**src/rtl/imm_encoder.sv**
```systemverilog
// Two-stage RISC-V instruction assembler: S1 latches fields and range-checks imm, S2 holds the word.
// Latency 2 cycles, 1 word/cycle; each stage stalls only when full and its downstream is stalled.
module imm_encoder (
    input  logic        clk,
    input  logic        rst,
    input  logic        in_valid,
    output logic        in_ready,
    input  logic [2:0]  fmt,
    input  logic [6:0]  opcode,
    input  logic [2:0]  funct3,
    input  logic [4:0]  rd,
    input  logic [4:0]  rs1,
    input  logic [4:0]  rs2,
    input  logic [31:0] imm,
    output logic        out_valid,
    input  logic        out_ready,
    output logic [31:0] instr,
    output logic        err,
    output logic [15:0] enc_count,
    output logic [15:0] err_count
);
    localparam logic [2:0]  FMT_I = 3'b000;
    localparam logic [2:0]  FMT_U = 3'b001;
    localparam logic [2:0]  FMT_B = 3'b010;
    localparam logic [2:0]  FMT_J = 3'b011;
    localparam logic [2:0]  FMT_S = 3'b100;
    localparam logic [31:0] NOP   = 32'h0000_0013;

    logic        s1_valid;
    logic [2:0]  s1_fmt;
    logic [6:0]  s1_opcode;
    logic [2:0]  s1_funct3;
    logic [4:0]  s1_rd;
    logic [4:0]  s1_rs1;
    logic [4:0]  s1_rs2;
    logic [31:0] s1_imm;
    logic        s1_bad;
    logic        s2_valid;
    logic        s1_ready;
    logic        s2_ready;
    logic        bad;
    logic [31:0] word;

    assign s2_ready  = !s2_valid || out_ready;
    assign s1_ready  = !s1_valid || s2_ready;
    assign in_ready  = s1_ready;
    assign out_valid = s2_valid;

    // Bits above the field must all replicate the field's sign bit.
    always_comb begin
        bad = 1'b0;
        case (fmt)
            FMT_I, FMT_S: bad = (imm[31:11] != {21{imm[11]}});
            FMT_B:        bad = (imm[31:12] != {20{imm[12]}}) || imm[0];
            FMT_U:        bad = (imm[11:0] != 12'd0);
            FMT_J:        bad = (imm[31:20] != {12{imm[20]}}) || imm[0];
            default:      bad = 1'b1;
        endcase
    end

    always_ff @(posedge clk or posedge rst) begin
        if (rst) begin
            s1_valid  <= 1'b0;
            s1_fmt    <= 3'd0;
            s1_opcode <= 7'd0;
            s1_funct3 <= 3'd0;
            s1_rd     <= 5'd0;
            s1_rs1    <= 5'd0;
            s1_rs2    <= 5'd0;
            s1_imm    <= 32'd0;
            s1_bad    <= 1'b0;
        end else if (s1_ready) begin
            s1_valid <= in_valid;
            if (in_valid) begin
                s1_fmt    <= fmt;
                s1_opcode <= opcode;
                s1_funct3 <= funct3;
                s1_rd     <= rd;
                s1_rs1    <= rs1;
                s1_rs2    <= rs2;
                s1_imm    <= imm;
                s1_bad    <= bad;
            end
        end
    end

    always_comb begin
        word = NOP;
        case (s1_fmt)
            FMT_I: word = {s1_imm[11:0], s1_rs1, s1_funct3, s1_rd, s1_opcode};
            FMT_S: word = {s1_imm[11:5], s1_rs2, s1_rs1, s1_funct3, s1_imm[4:0], s1_opcode};
            FMT_B: word = {s1_imm[12], s1_imm[10:5], s1_rs2, s1_rs1, s1_funct3,
                           s1_imm[4:1], s1_imm[11], s1_opcode};
            FMT_U: word = {s1_imm[31:12], s1_rd, s1_opcode};
            FMT_J: word = {s1_imm[20], s1_imm[10:1], s1_imm[11], s1_imm[19:12], s1_rd, s1_opcode};
            default: word = NOP;
        endcase
        if (s1_bad)
            word = NOP;
    end

    // S2 only reloads when it can hand off, so instr/err stay frozen under backpressure.
    always_ff @(posedge clk or posedge rst) begin
        if (rst) begin
            s2_valid  <= 1'b0;
            instr     <= 32'd0;
            err       <= 1'b0;
            enc_count <= 16'd0;
            err_count <= 16'd0;
        end else begin
            if (s2_ready) begin
                s2_valid <= s1_valid;
                if (s1_valid) begin
                    instr <= word;
                    err   <= s1_bad;
                end
            end
            if (s2_valid && out_ready) begin
                if (err) begin
                    if (err_count != 16'hFFFF)
                        err_count <= err_count + 16'd1;
                end else if (enc_count != 16'hFFFF) begin
                    enc_count <= enc_count + 16'd1;
                end
            end
        end
    end
endmodule

```
**config.mk**
```make
export PLATFORM = asap7
export DESIGN_NAME = imm_encoder
export DESIGN_NICKNAME = d
export VERILOG_FILES = /design/src/rtl/imm_encoder.sv
export SDC_FILE = /design/constraint.sdc
export NUM_CORES = 1
export LEC_CHECK = 0
export BUFFER_PORTS_ARGS = -buffer_cell BUFx3_ASAP7_75t_R
export CAP_MARGIN = 20
export CELL_PAD_IN_SITES_DETAIL_PLACEMENT = 1
export CELL_PAD_IN_SITES_GLOBAL_PLACEMENT = 1
export CORE_MARGIN = 1
export CORE_UTILIZATION = 41
export CORNER = BC
export DETAILED_ROUTE_END_ITERATION = 6
export HOLD_SLACK_MARGIN = 3.0
export PLACE_DENSITY = 0.8
export SETUP_SLACK_MARGIN = 5.0
export SLEW_MARGIN = 15
export SYNTH_ARGS = -nofsm -noshare
export SYNTH_HDL_FRONTEND = slang
export SYNTH_SLANG_ARGS = --single-unit
```
**constraint.sdc**
```tcl
# times in ps, capacitances in fF
create_clock -name clk -period 220 [get_ports clk]
set_clock_uncertainty 5 [all_clocks]
set_input_delay 11 -clock clk [delete_from_list [all_inputs] [get_ports clk]]
set_output_delay 11 -clock clk [all_outputs]
set_load 1 [all_outputs]
```
# Word level (Yosys, flattened, before mapping)
# Index checks and enable logic that the tools add are counted.
[word_totals]
ff_bits = 128
input_bits = 64
out_inout_bits = 67
word_cells = 48
[op_classes]
add_sub_neg = 2
eq_ne = 13
n_mux = 3
bitwise = 1
reduce_logical = 15
[ops]
columns = ["operator", "count"]
rows = [
  ["one-hot mux 32 bit (5 select lines)", 1],
  ["adder 16 x 1 -> 16 bit (second input constant)", 2],
  ["2-to-1 mux 32 bit", 1],
  ["!= test 16 bit (second input constant)", 2],
  ["!= test 20 bit", 1],
  ["!= test 19 bit", 1],
  ["== test 3 x 2 -> 1 bit (second input constant)", 4],
  ["nonzero test 12 bit", 1],
  ["!= test 11 bit", 1],
  ["== test 3 x 1 -> 1 bit (second input constant)", 2],
  ["== test 3 bit (second input constant)", 2],
  ["zero test 3 bit", 2],
  ["AND reduction 3 bit", 2],
  ["logical OR 1 bit", 4],
  ["one-hot mux 1 bit (4 select lines)", 1],
  ["AND reduction 2 bit", 2],
  ["zero test 1 bit", 2],
  ["OR reduction 2 bit", 1],
  ["logical AND 1 bit", 1],
  ["NOT 1 bit", 1],
]

# Logic depth before layout (Yosys ltp)
# Gate-level depths: netlist of run 1.
[logic_depth]
word_depth = 4
ltp_mapped = 6

# Worst setup path after synthesis of run 1
# No wires, ideal clock.
[synth_path]
path_kind = "register to register"
from = "register enc_count[1]"
to = "register enc_count[2]"
setup_time_ps = 15.3
arrival_time_ps = 196.6
path_slack_ps = 3.1
path_stages_with_launch = 7
path_buffers = 1
synth_period_minus_slack_ps = 216.9
path_cell_list = "DFFASRHQNx1 > OR5x1 > OR4x1 > OAI21x1 > BUFx6f > OR3x2 > XNOR2x1"
[synth_via]
elab_chain_len = 2
[synth_rtl]
columns = ["element", "line", "rtl"]
rows = [
  ["start: declaration", "19", "output logic [15:0] enc_count,"],
  ["start signal: assignment", "123", "enc_count <= enc_count + 16'd1;"],
  ["branches (longest 2 deep; another with adder 16 x 1 -> 16 bit)", "n/a", ""],
]
# Several ways; the timed one is not identified.
# A chain may end at the register's enable or synchronous reset.

# Worst setup path after layout of run 1
[layout_path]
from = "register s1_valid"
to = "register s1_opcode[1]"
[layout_via]
elab_chain_len = 3
[layout_rtl]
columns = ["element", "line", "rtl"]
rows = [
  ["start: declaration", "29", "logic s1_valid;"],
  ["start signal: assignment", "73", "s1_valid <= in_valid;"],
  ["zero test 1 bit", "45", "assign s1_ready = !s1_valid || s2_ready;"],
  ["logical OR 1 bit", "45", ""],
  ["AND reduction 2 bit (no line)", "n/a", ""],
  ["end signal: assignment", "76", "s1_opcode <= opcode;"],
  ["end: declaration", "31", "logic [6:0] s1_opcode;"],
]
# Every way passes these cells.

==> flow_summary.toml, run 1 <==
[timing]
worst_slew_pin_slew_ps = 104
rsz0062_at_grt = "no"
tns_ps = 0
maxSlewViolCount = 0
post-route-min-period_ps = 210
min_period_over_period_pct = 95.6
final-hold-violation-count = 0
finalSetupViolCount = 0
timing.hold.ws_ps = 4.89
slew_headroom_pct = 67.3
fmax_mhz = 4750

[worst_setup_path]
crit_buf_inv = 2
slowest_stage = "DFFASRHQNx1"
path_cells = "OR3x1, NAND2x2, BUFx6f, OA21x2, BUFx2"
max_stage_delay_ps = 52
critPathArrivalTime_ps = 252
r2r_cells = 5
worstPathRequired_ps = 262
path_delay_family = "simple AND/OR/NAND/NOR gates"
crit_type = "reg2reg"
cp-start-kind = "flip-flop"
worstSetupPathDepth = 5
critPathMaxFanout = 29
endpoint_kind = "flip-flop"

[cts]
cts_buffer_depth = 2
htree_levels = 4
cts.sinks = 128
cts_buffers = 17
cts_tree = "done"
root_buffer = "BUFx4"
worstSkewPairLatency_ps = 63
clkTransAtPathRegs_ps = 12

[die]
die_height_um = 17.1
die_w_um = 17.1
start_util_pct = 41.7
core_area_um2 = 223
dieArea_um2 = 291
ios = 131
core.rowCount = 55

[status]
status = "complete, no violations"

[logic_synthesis]
avgSynthCellArea_um2 = 0.156
synth_async_sr_flop_share_pct = 100
ys_types = 37
yosys_warnings = 1
syn-cell-area_um2 = 92.9
synthCells = 597
seq_area_frac_synth_pct = 52.2
synth_flop_cell = "DFFASRHQNx1"
ys_ff_latch = 128

[global_routing]
grt_pass1_wl_um = 4050
grt_usage_pct = 11.1
grt_max_degree = 40
grt_pass1_vias = 7646
grt-ovfl-total = 0

[pwr]
power.density_mw_per_mm2 = 22000
ir_worst_vdd_mv = 7.97
leakagePower_nw = 73.2

[cells_and_area]
instances_no_fill = 1260
nets = 1201
drive_above_1_share_pct = 50.3
syn2layout_area_growth_pct = 49.2
diodes = 0

[placement]
place_inst = 962
hpwl_um = 1580
gp_congestion = 0.546
port_buffers = 130

[drt]
drtAntennaViolNets = 0
vias_per_cell = 6.70
wirelength_um = 2920
drcViolationCount = 0
vias = 8441
drt_iter0_drc = 187
wire_per_inst_um = 2.32
first_pass_iters = 3

[hold_path]
hold_depth = 6
min_path_type = "in2reg"

[job]
cap_viol_max_count = 0
[cell type report]
cell class / instances / area (um^2)
inverter: 81 / 3.57
clock buffer: 20 / 4.07
tie: 128 / 5.60
clock inverter: 12 / 1.37
sequential: 128 / 48.5
tap: 110 / 3.21
multi-input combinational: 357 / 38.6
fill: 1699 / 84.3
timing repair buffer: 424 / 33.7
[metrics by stage]
stage	power, mW	cell area (um^2)	utilization [%]	setup WS (ps)
final	3.04	139	62.2	9.65
after detailed placement	1.91	114	51.0	6.57
after global routing	3.12	139	62.2	7.23
after floorplan	1.63	98.5	-	3.21
after CTS	2.99	134	60.0	5.20
after global placement	1.90	114	51.0	8.89
[synthesized netlist by cell type, types with 4 or more instances]
| library cell | number | share of area [%] |
|---|---|---|
| INVx1 | 81 | 3.8 |
| OR3x2 | 4 | 0.44 |
| OAI21x1 | 13 | 1.6 |
| AO32x1 | 5 | 0.63 |
| OA21x2 | 62 | 6.8 |
| OR2x2 | 7 | 0.66 |
| AO22x1 | 24 | 3.4 |
| XNOR2x1 | 6 | 1.1 |
| AO21x1 | 20 | 1.9 |
| OAI22x1 | 20 | 3.1 |
| DFFASRHQNx1 | 128 | 52 |
| OR4x1 | 16 | 1.8 |
| AND2x2 | 15 | 1.4 |
| OR3x1 | 34 | 3.2 |
| OR5x1 | 5 | 0.63 |
| OA211x2 | 7 | 0.88 |
| NAND2x1 | 67 | 6.3 |
| NOR2x1 | 8 | 0.75 |
| XNOR2x2 | 18 | 3.1 |
| BUFx2 | 28 | 2.2 |
[state kept, by name (all words and copies together), names as in the netlist]
name / cells
out_valid: 1
s1_rs1: 5
s1_opcode: 7
s1_funct3: 3
err_count: 16
s1_rd: 5
enc_count: 16
s1_bad: 1
s1_rs2: 5
err: 1
s1_fmt: 3
instr: 32
s1_imm: 32
s1_valid: 1
[repair_timing]
action                     CTS  global route
setup endpoints to repair    0            27
setup buffers                0             5
hold buffers               201            60
gates resized for setup      0             0
hold endpoints to repair   188            56
[cells by family (layout without fill, tap and decap cells)]
| logic type | Yosys count | after routing | share of synthesized area, % |
|---|---|---|---|
| and+or+nand+nor | 170 | 170 | 16.9 |
| AOI/OAI and AO/OA | 162 | 162 | 20.2 |
| DFF | 128 | 128 | 52.2 |
| xor gates and xnor gates | 25 | 25 | 4.41 |
| other | 1 | 128 | 0.0471 |
| buffers and inverters | 111 | 537 | 6.26 |
[per-layer routing]
| layer | wire length, um | share of wire (%) | vias to the layer above | track usage, % |
|---|---|---|---|---|
| M2 | 1000 | 34 | 4722 | 25.4 |
| M5 | 65 | 2.2 | 0 | 2.33 |
| M7 | 0 | 0 | - | 0 |
| M3 | 1550 | 53 | 667 | 23.1 |
| M4 | 308 | 11 | 76 | 3.23 |
| M1 | - | - | 2976 | - |
| M6 | 0 | 0 | 0 | 0 |
[worst paths after layout]
kind	endpoint	slack (ps)	startpoint
worst min register to register	instr[2]$_DFFE_PP0P_	32	s1_opcode[2]$_DFFE_PP0P_
worst max register to register	s1_opcode[1]$_DFFE_PP0P_	10	s1_valid$_DFFE_PP0P_
worst min-delay path	s1_rd[1]$_DFFE_PP0P_	5	rd[1]
worst max-delay path	s1_opcode[1]$_DFFE_PP0P_	10	s1_valid$_DFFE_PP0P_
min in group asynchronous	enc_count[13]$_DFFE_PP0P_	16	rst
max in group asynchronous	instr[20]$_DFFE_PP0P_	144	rst
[cell usage in the layout (no fill, tap or decap), drive strengths merged, types with 2 or more instances in the layout]
cell | Yosys | layout
BUF | 30 | 444
DFFASRHQN | 128 | 128
TIEHI | 1 | 128
INV | 81 | 92
NAND2 | 67 | 67
OA21 | 62 | 62
OR3 | 38 | 38
AO22 | 24 | 24
XNOR2 | 24 | 24
AO21 | 20 | 20
OAI22 | 20 | 20
OR4 | 19 | 19
AND2 | 15 | 15
OAI21 | 13 | 13
NOR2 | 8 | 8
OR2 | 7 | 7
OA211 | 7 | 7
OR5 | 5 | 5
AO32 | 5 | 5
AND4 | 3 | 3
AND3 | 3 | 3
AOI21 | 3 | 3
AOI22 | 3 | 3
AND5 | 2 | 2
NAND3 | 2 | 2
[worst min-delay path: stages]
cell	delay, ps
BUFx2	10
BUFx2	12
BUFx3	11
BUFx2	12
OA21x2	15
BUFx2	12
[where the power goes]
| group | total (mW) | switching, mW | internal, mW |
|---|---|---|---|
| Clock | 0.979 | 0.421 | 0.558 |
| Combinational | 1.01 | 0.450 | 0.560 |
| Sequential | 1.06 | 0.118 | 0.938 |
| Total | 3.04 | 0.989 | 2.05 |
Power figures use the tool's default switching activity.
==> run 2, diff against run 1 <==
--- a/config.mk
+++ b/config.mk
@@ -14,6 +14,7 @@
 export CORNER = BC
 export DETAILED_ROUTE_END_ITERATION = 6
 export HOLD_SLACK_MARGIN = 3.0
+export MAX_ROUTING_LAYER = M5
 export PLACE_DENSITY = 0.8
 export SETUP_SLACK_MARGIN = 5.0
 export SLEW_MARGIN = 15
==> run 2 against run 1 <==
  * The run now ends with setup timing unresolved
  * Highest routed layer unchanged
  * Hold slack got worse by 0.59 ps
  * Critical path depth is 1 higher
  * Global-route usage is 3.6 points higher
==> flow_summary.toml, run 2 (synthesis results as in run 1) <==
[status]
status = "finished with violations"
violations = "setup timing"

[timing]
post-route-min-period_ps = 242
maxSlewViolCount = 0
slew_headroom_pct = 50.3
min_period_over_period_pct = 110
setup_ws_ps = -22.2
final-hold-violation-count = 0
finalSetupViolCount = 27
timing.hold.ws_ps = 4.30
fmax_mhz = 4130
worst_slew_pin_slew_ps = 159

[die]
core_area_um2 = 223
start_util_pct = 41.7
core.rowCount = 55
die_w_um = 17.1
dieArea_um2 = 291
ios = 131
die_height_um = 17.1

[worst_setup_path]
crit_type = "reg2reg"
slowest_stage = "DFFASRHQNx1"
critPathArrivalTime_ps = 286
cp-start-kind = "flip-flop"
crit_buf_inv = 2
worstPathRequired_ps = 264
path_delay_family = "simple AND/OR/NAND/NOR gates"
critPathMaxFanout = 74
endpoint_kind = "flip-flop"
max_stage_delay_ps = 51
path_cells = "OR3x1, NAND2x2, BUFx24, NAND2x1, OA21x2, BUFx2"

[drt]
wirelength_um = 2960
drcViolationCount = 0
drt_iter0_drc = 195
first_pass_iters = 4
vias = 8264
drtAntennaViolNets = 0
wire_per_inst_um = 2.35
vias_per_cell = 6.55

[pwr]
p_comb_share_pct = 33.4
ir_worst_vdd_mv = 7.51
switching_power_mw = 0.979
finalPower_mw = 3.07
p_int_mw = 2.09
p_clk_share_pct = 32.2
power.density_mw_per_mm2 = 22100
p_sw_share_pct = 31.9
leakagePower_nw = 73.7
p_seq_share_pct = 34.4

[cts]
cts_buffers = 17
clkTransAtPathRegs_ps = 13
cts.sinks = 128
cts_tree = "done"
cts_buffer_depth = 2
worstSkewPairLatency_ps = 63
htree_levels = 4
root_buffer = "BUFx4"

[hold_path]
min_path_type = "in2reg"

[global_routing]
grt_max_degree = 75
grt-ovfl-total = 0
grt_pass1_vias = 7607
grt_usage_pct = 14.6
grt_pass1_wl_um = 4100

[job]
cap_viol_max_count = 0

[placement]
port_buffers = 130
hpwl_um = 1570
gp_congestion = 0.581
place_ws_ps = 7.64
placed_area_um2 = 114
place_inst = 958

[cells_and_area]
fin_area_um2 = 139
diodes = 0
drive_above_1_share_pct = 50.6
syn2layout_area_growth_pct = 49.7
fillers = 1677
instances_no_fill = 1262
top_regs = "instr: 32 flops, s1_imm: 32 flops"
nets = 1203
mostFrequentLayoutCell = "BUFx2"
final_cell_mix = "BUFx2, BUFx3, DFFASRHQNx1, TIEHIx1, INVx1"
[run 2: changes by cell type in the layout (fill, tap and decap cells not counted), sizes merged]
| cell | change |
|---|---|
| INV | -3 |
| BUF | +5 |
[run 2: cell type report]
cell class	instances	area [um^2]	area share, %
Sequential cell	128	48.5	34.9
Multi-Input combinational cell	357	38.7	27.8
Timing Repair Buffer	426	34.0	24.4
Tie cell	128	5.60	4.02
Clock buffer	23	4.43	3.19
Inverter	81	3.57	2.57
Tap cell	110	3.21	2.31
Clock inverter	9	1.05	0.755
[run 2: worst paths after layout]
kind	startpoint	to	slack, ps	depth (start not counted)
worst min register to register	s1_opcode[2]$_DFFE_PP0P_	instr[2]$_DFFE_PP0P_	33	1
worst max-delay path	out_valid$_DFFE_PP0P_	s1_imm[21]$_DFFE_PP0P_	-22	6
min in group asynchronous	rst	s1_imm[3]$_DFFE_PP0P_	19	7
worst max register to register	out_valid$_DFFE_PP0P_	s1_imm[21]$_DFFE_PP0P_	-22	6
max in group asynchronous	rst	instr[30]$_DFFE_PP0P_	145	7
worst min-delay path	funct3[1]	s1_funct3[1]$_DFFE_PP0P_	4	6
[run 2: power by group through the flow]
stage	Combinational, mW	Sequential [mW]	Clock, mW
after floorplan	0.556	1.07	0
after global placement	0.837	1.06	0
after detailed placement	0.845	1.07	0
after CTS	0.963	1.05	0.983
after global routing	1.07	1.06	1.02
final	1.02	1.06	0.987
[run 2: per-stage QoR]
step,utilization (%),setup TNS [ps]
detailed placement,50.9,0
global route,62.4,-87.1
CTS,59.9,0
finish,62.4,-407
global placement,50.9,0
floorplan,-,0
[run 2: worst min-delay path: stages]
cell and delay, ps:
BUFx2 10, BUFx2 12, BUFx3 11, BUFx2 12, OA21x2 16, BUFx2 12
[run 2: layer usage]
| layer | routed length [um] | track usage, % | part of all wire (%) | vias up |
|---|---|---|---|---|
| M1 | - | - | - | 2981 |
| M2 | 1040 | 26.1 | 35 | 4629 |
| M3 | 1600 | 23.7 | 54 | 565 |
| M4 | 249 | 2.81 | 8.4 | 89 |
| M5 | 71 | 2.03 | 2.4 | 0 |
| M6 | 0 | - | 0 | 0 |
| M7 | 0 | - | 0 | - |
[run 2: repair_timing]
| item | in CTS | in global routing |
|---|---|---|
| endpoints found under the setup margin | 0 | 46 |
| resized for setup | 0 | 2 |
| hold endpoints to repair | 160 | 56 |
| hold buffers | 200 | 63 |
| setup buffers | 0 | 9 |
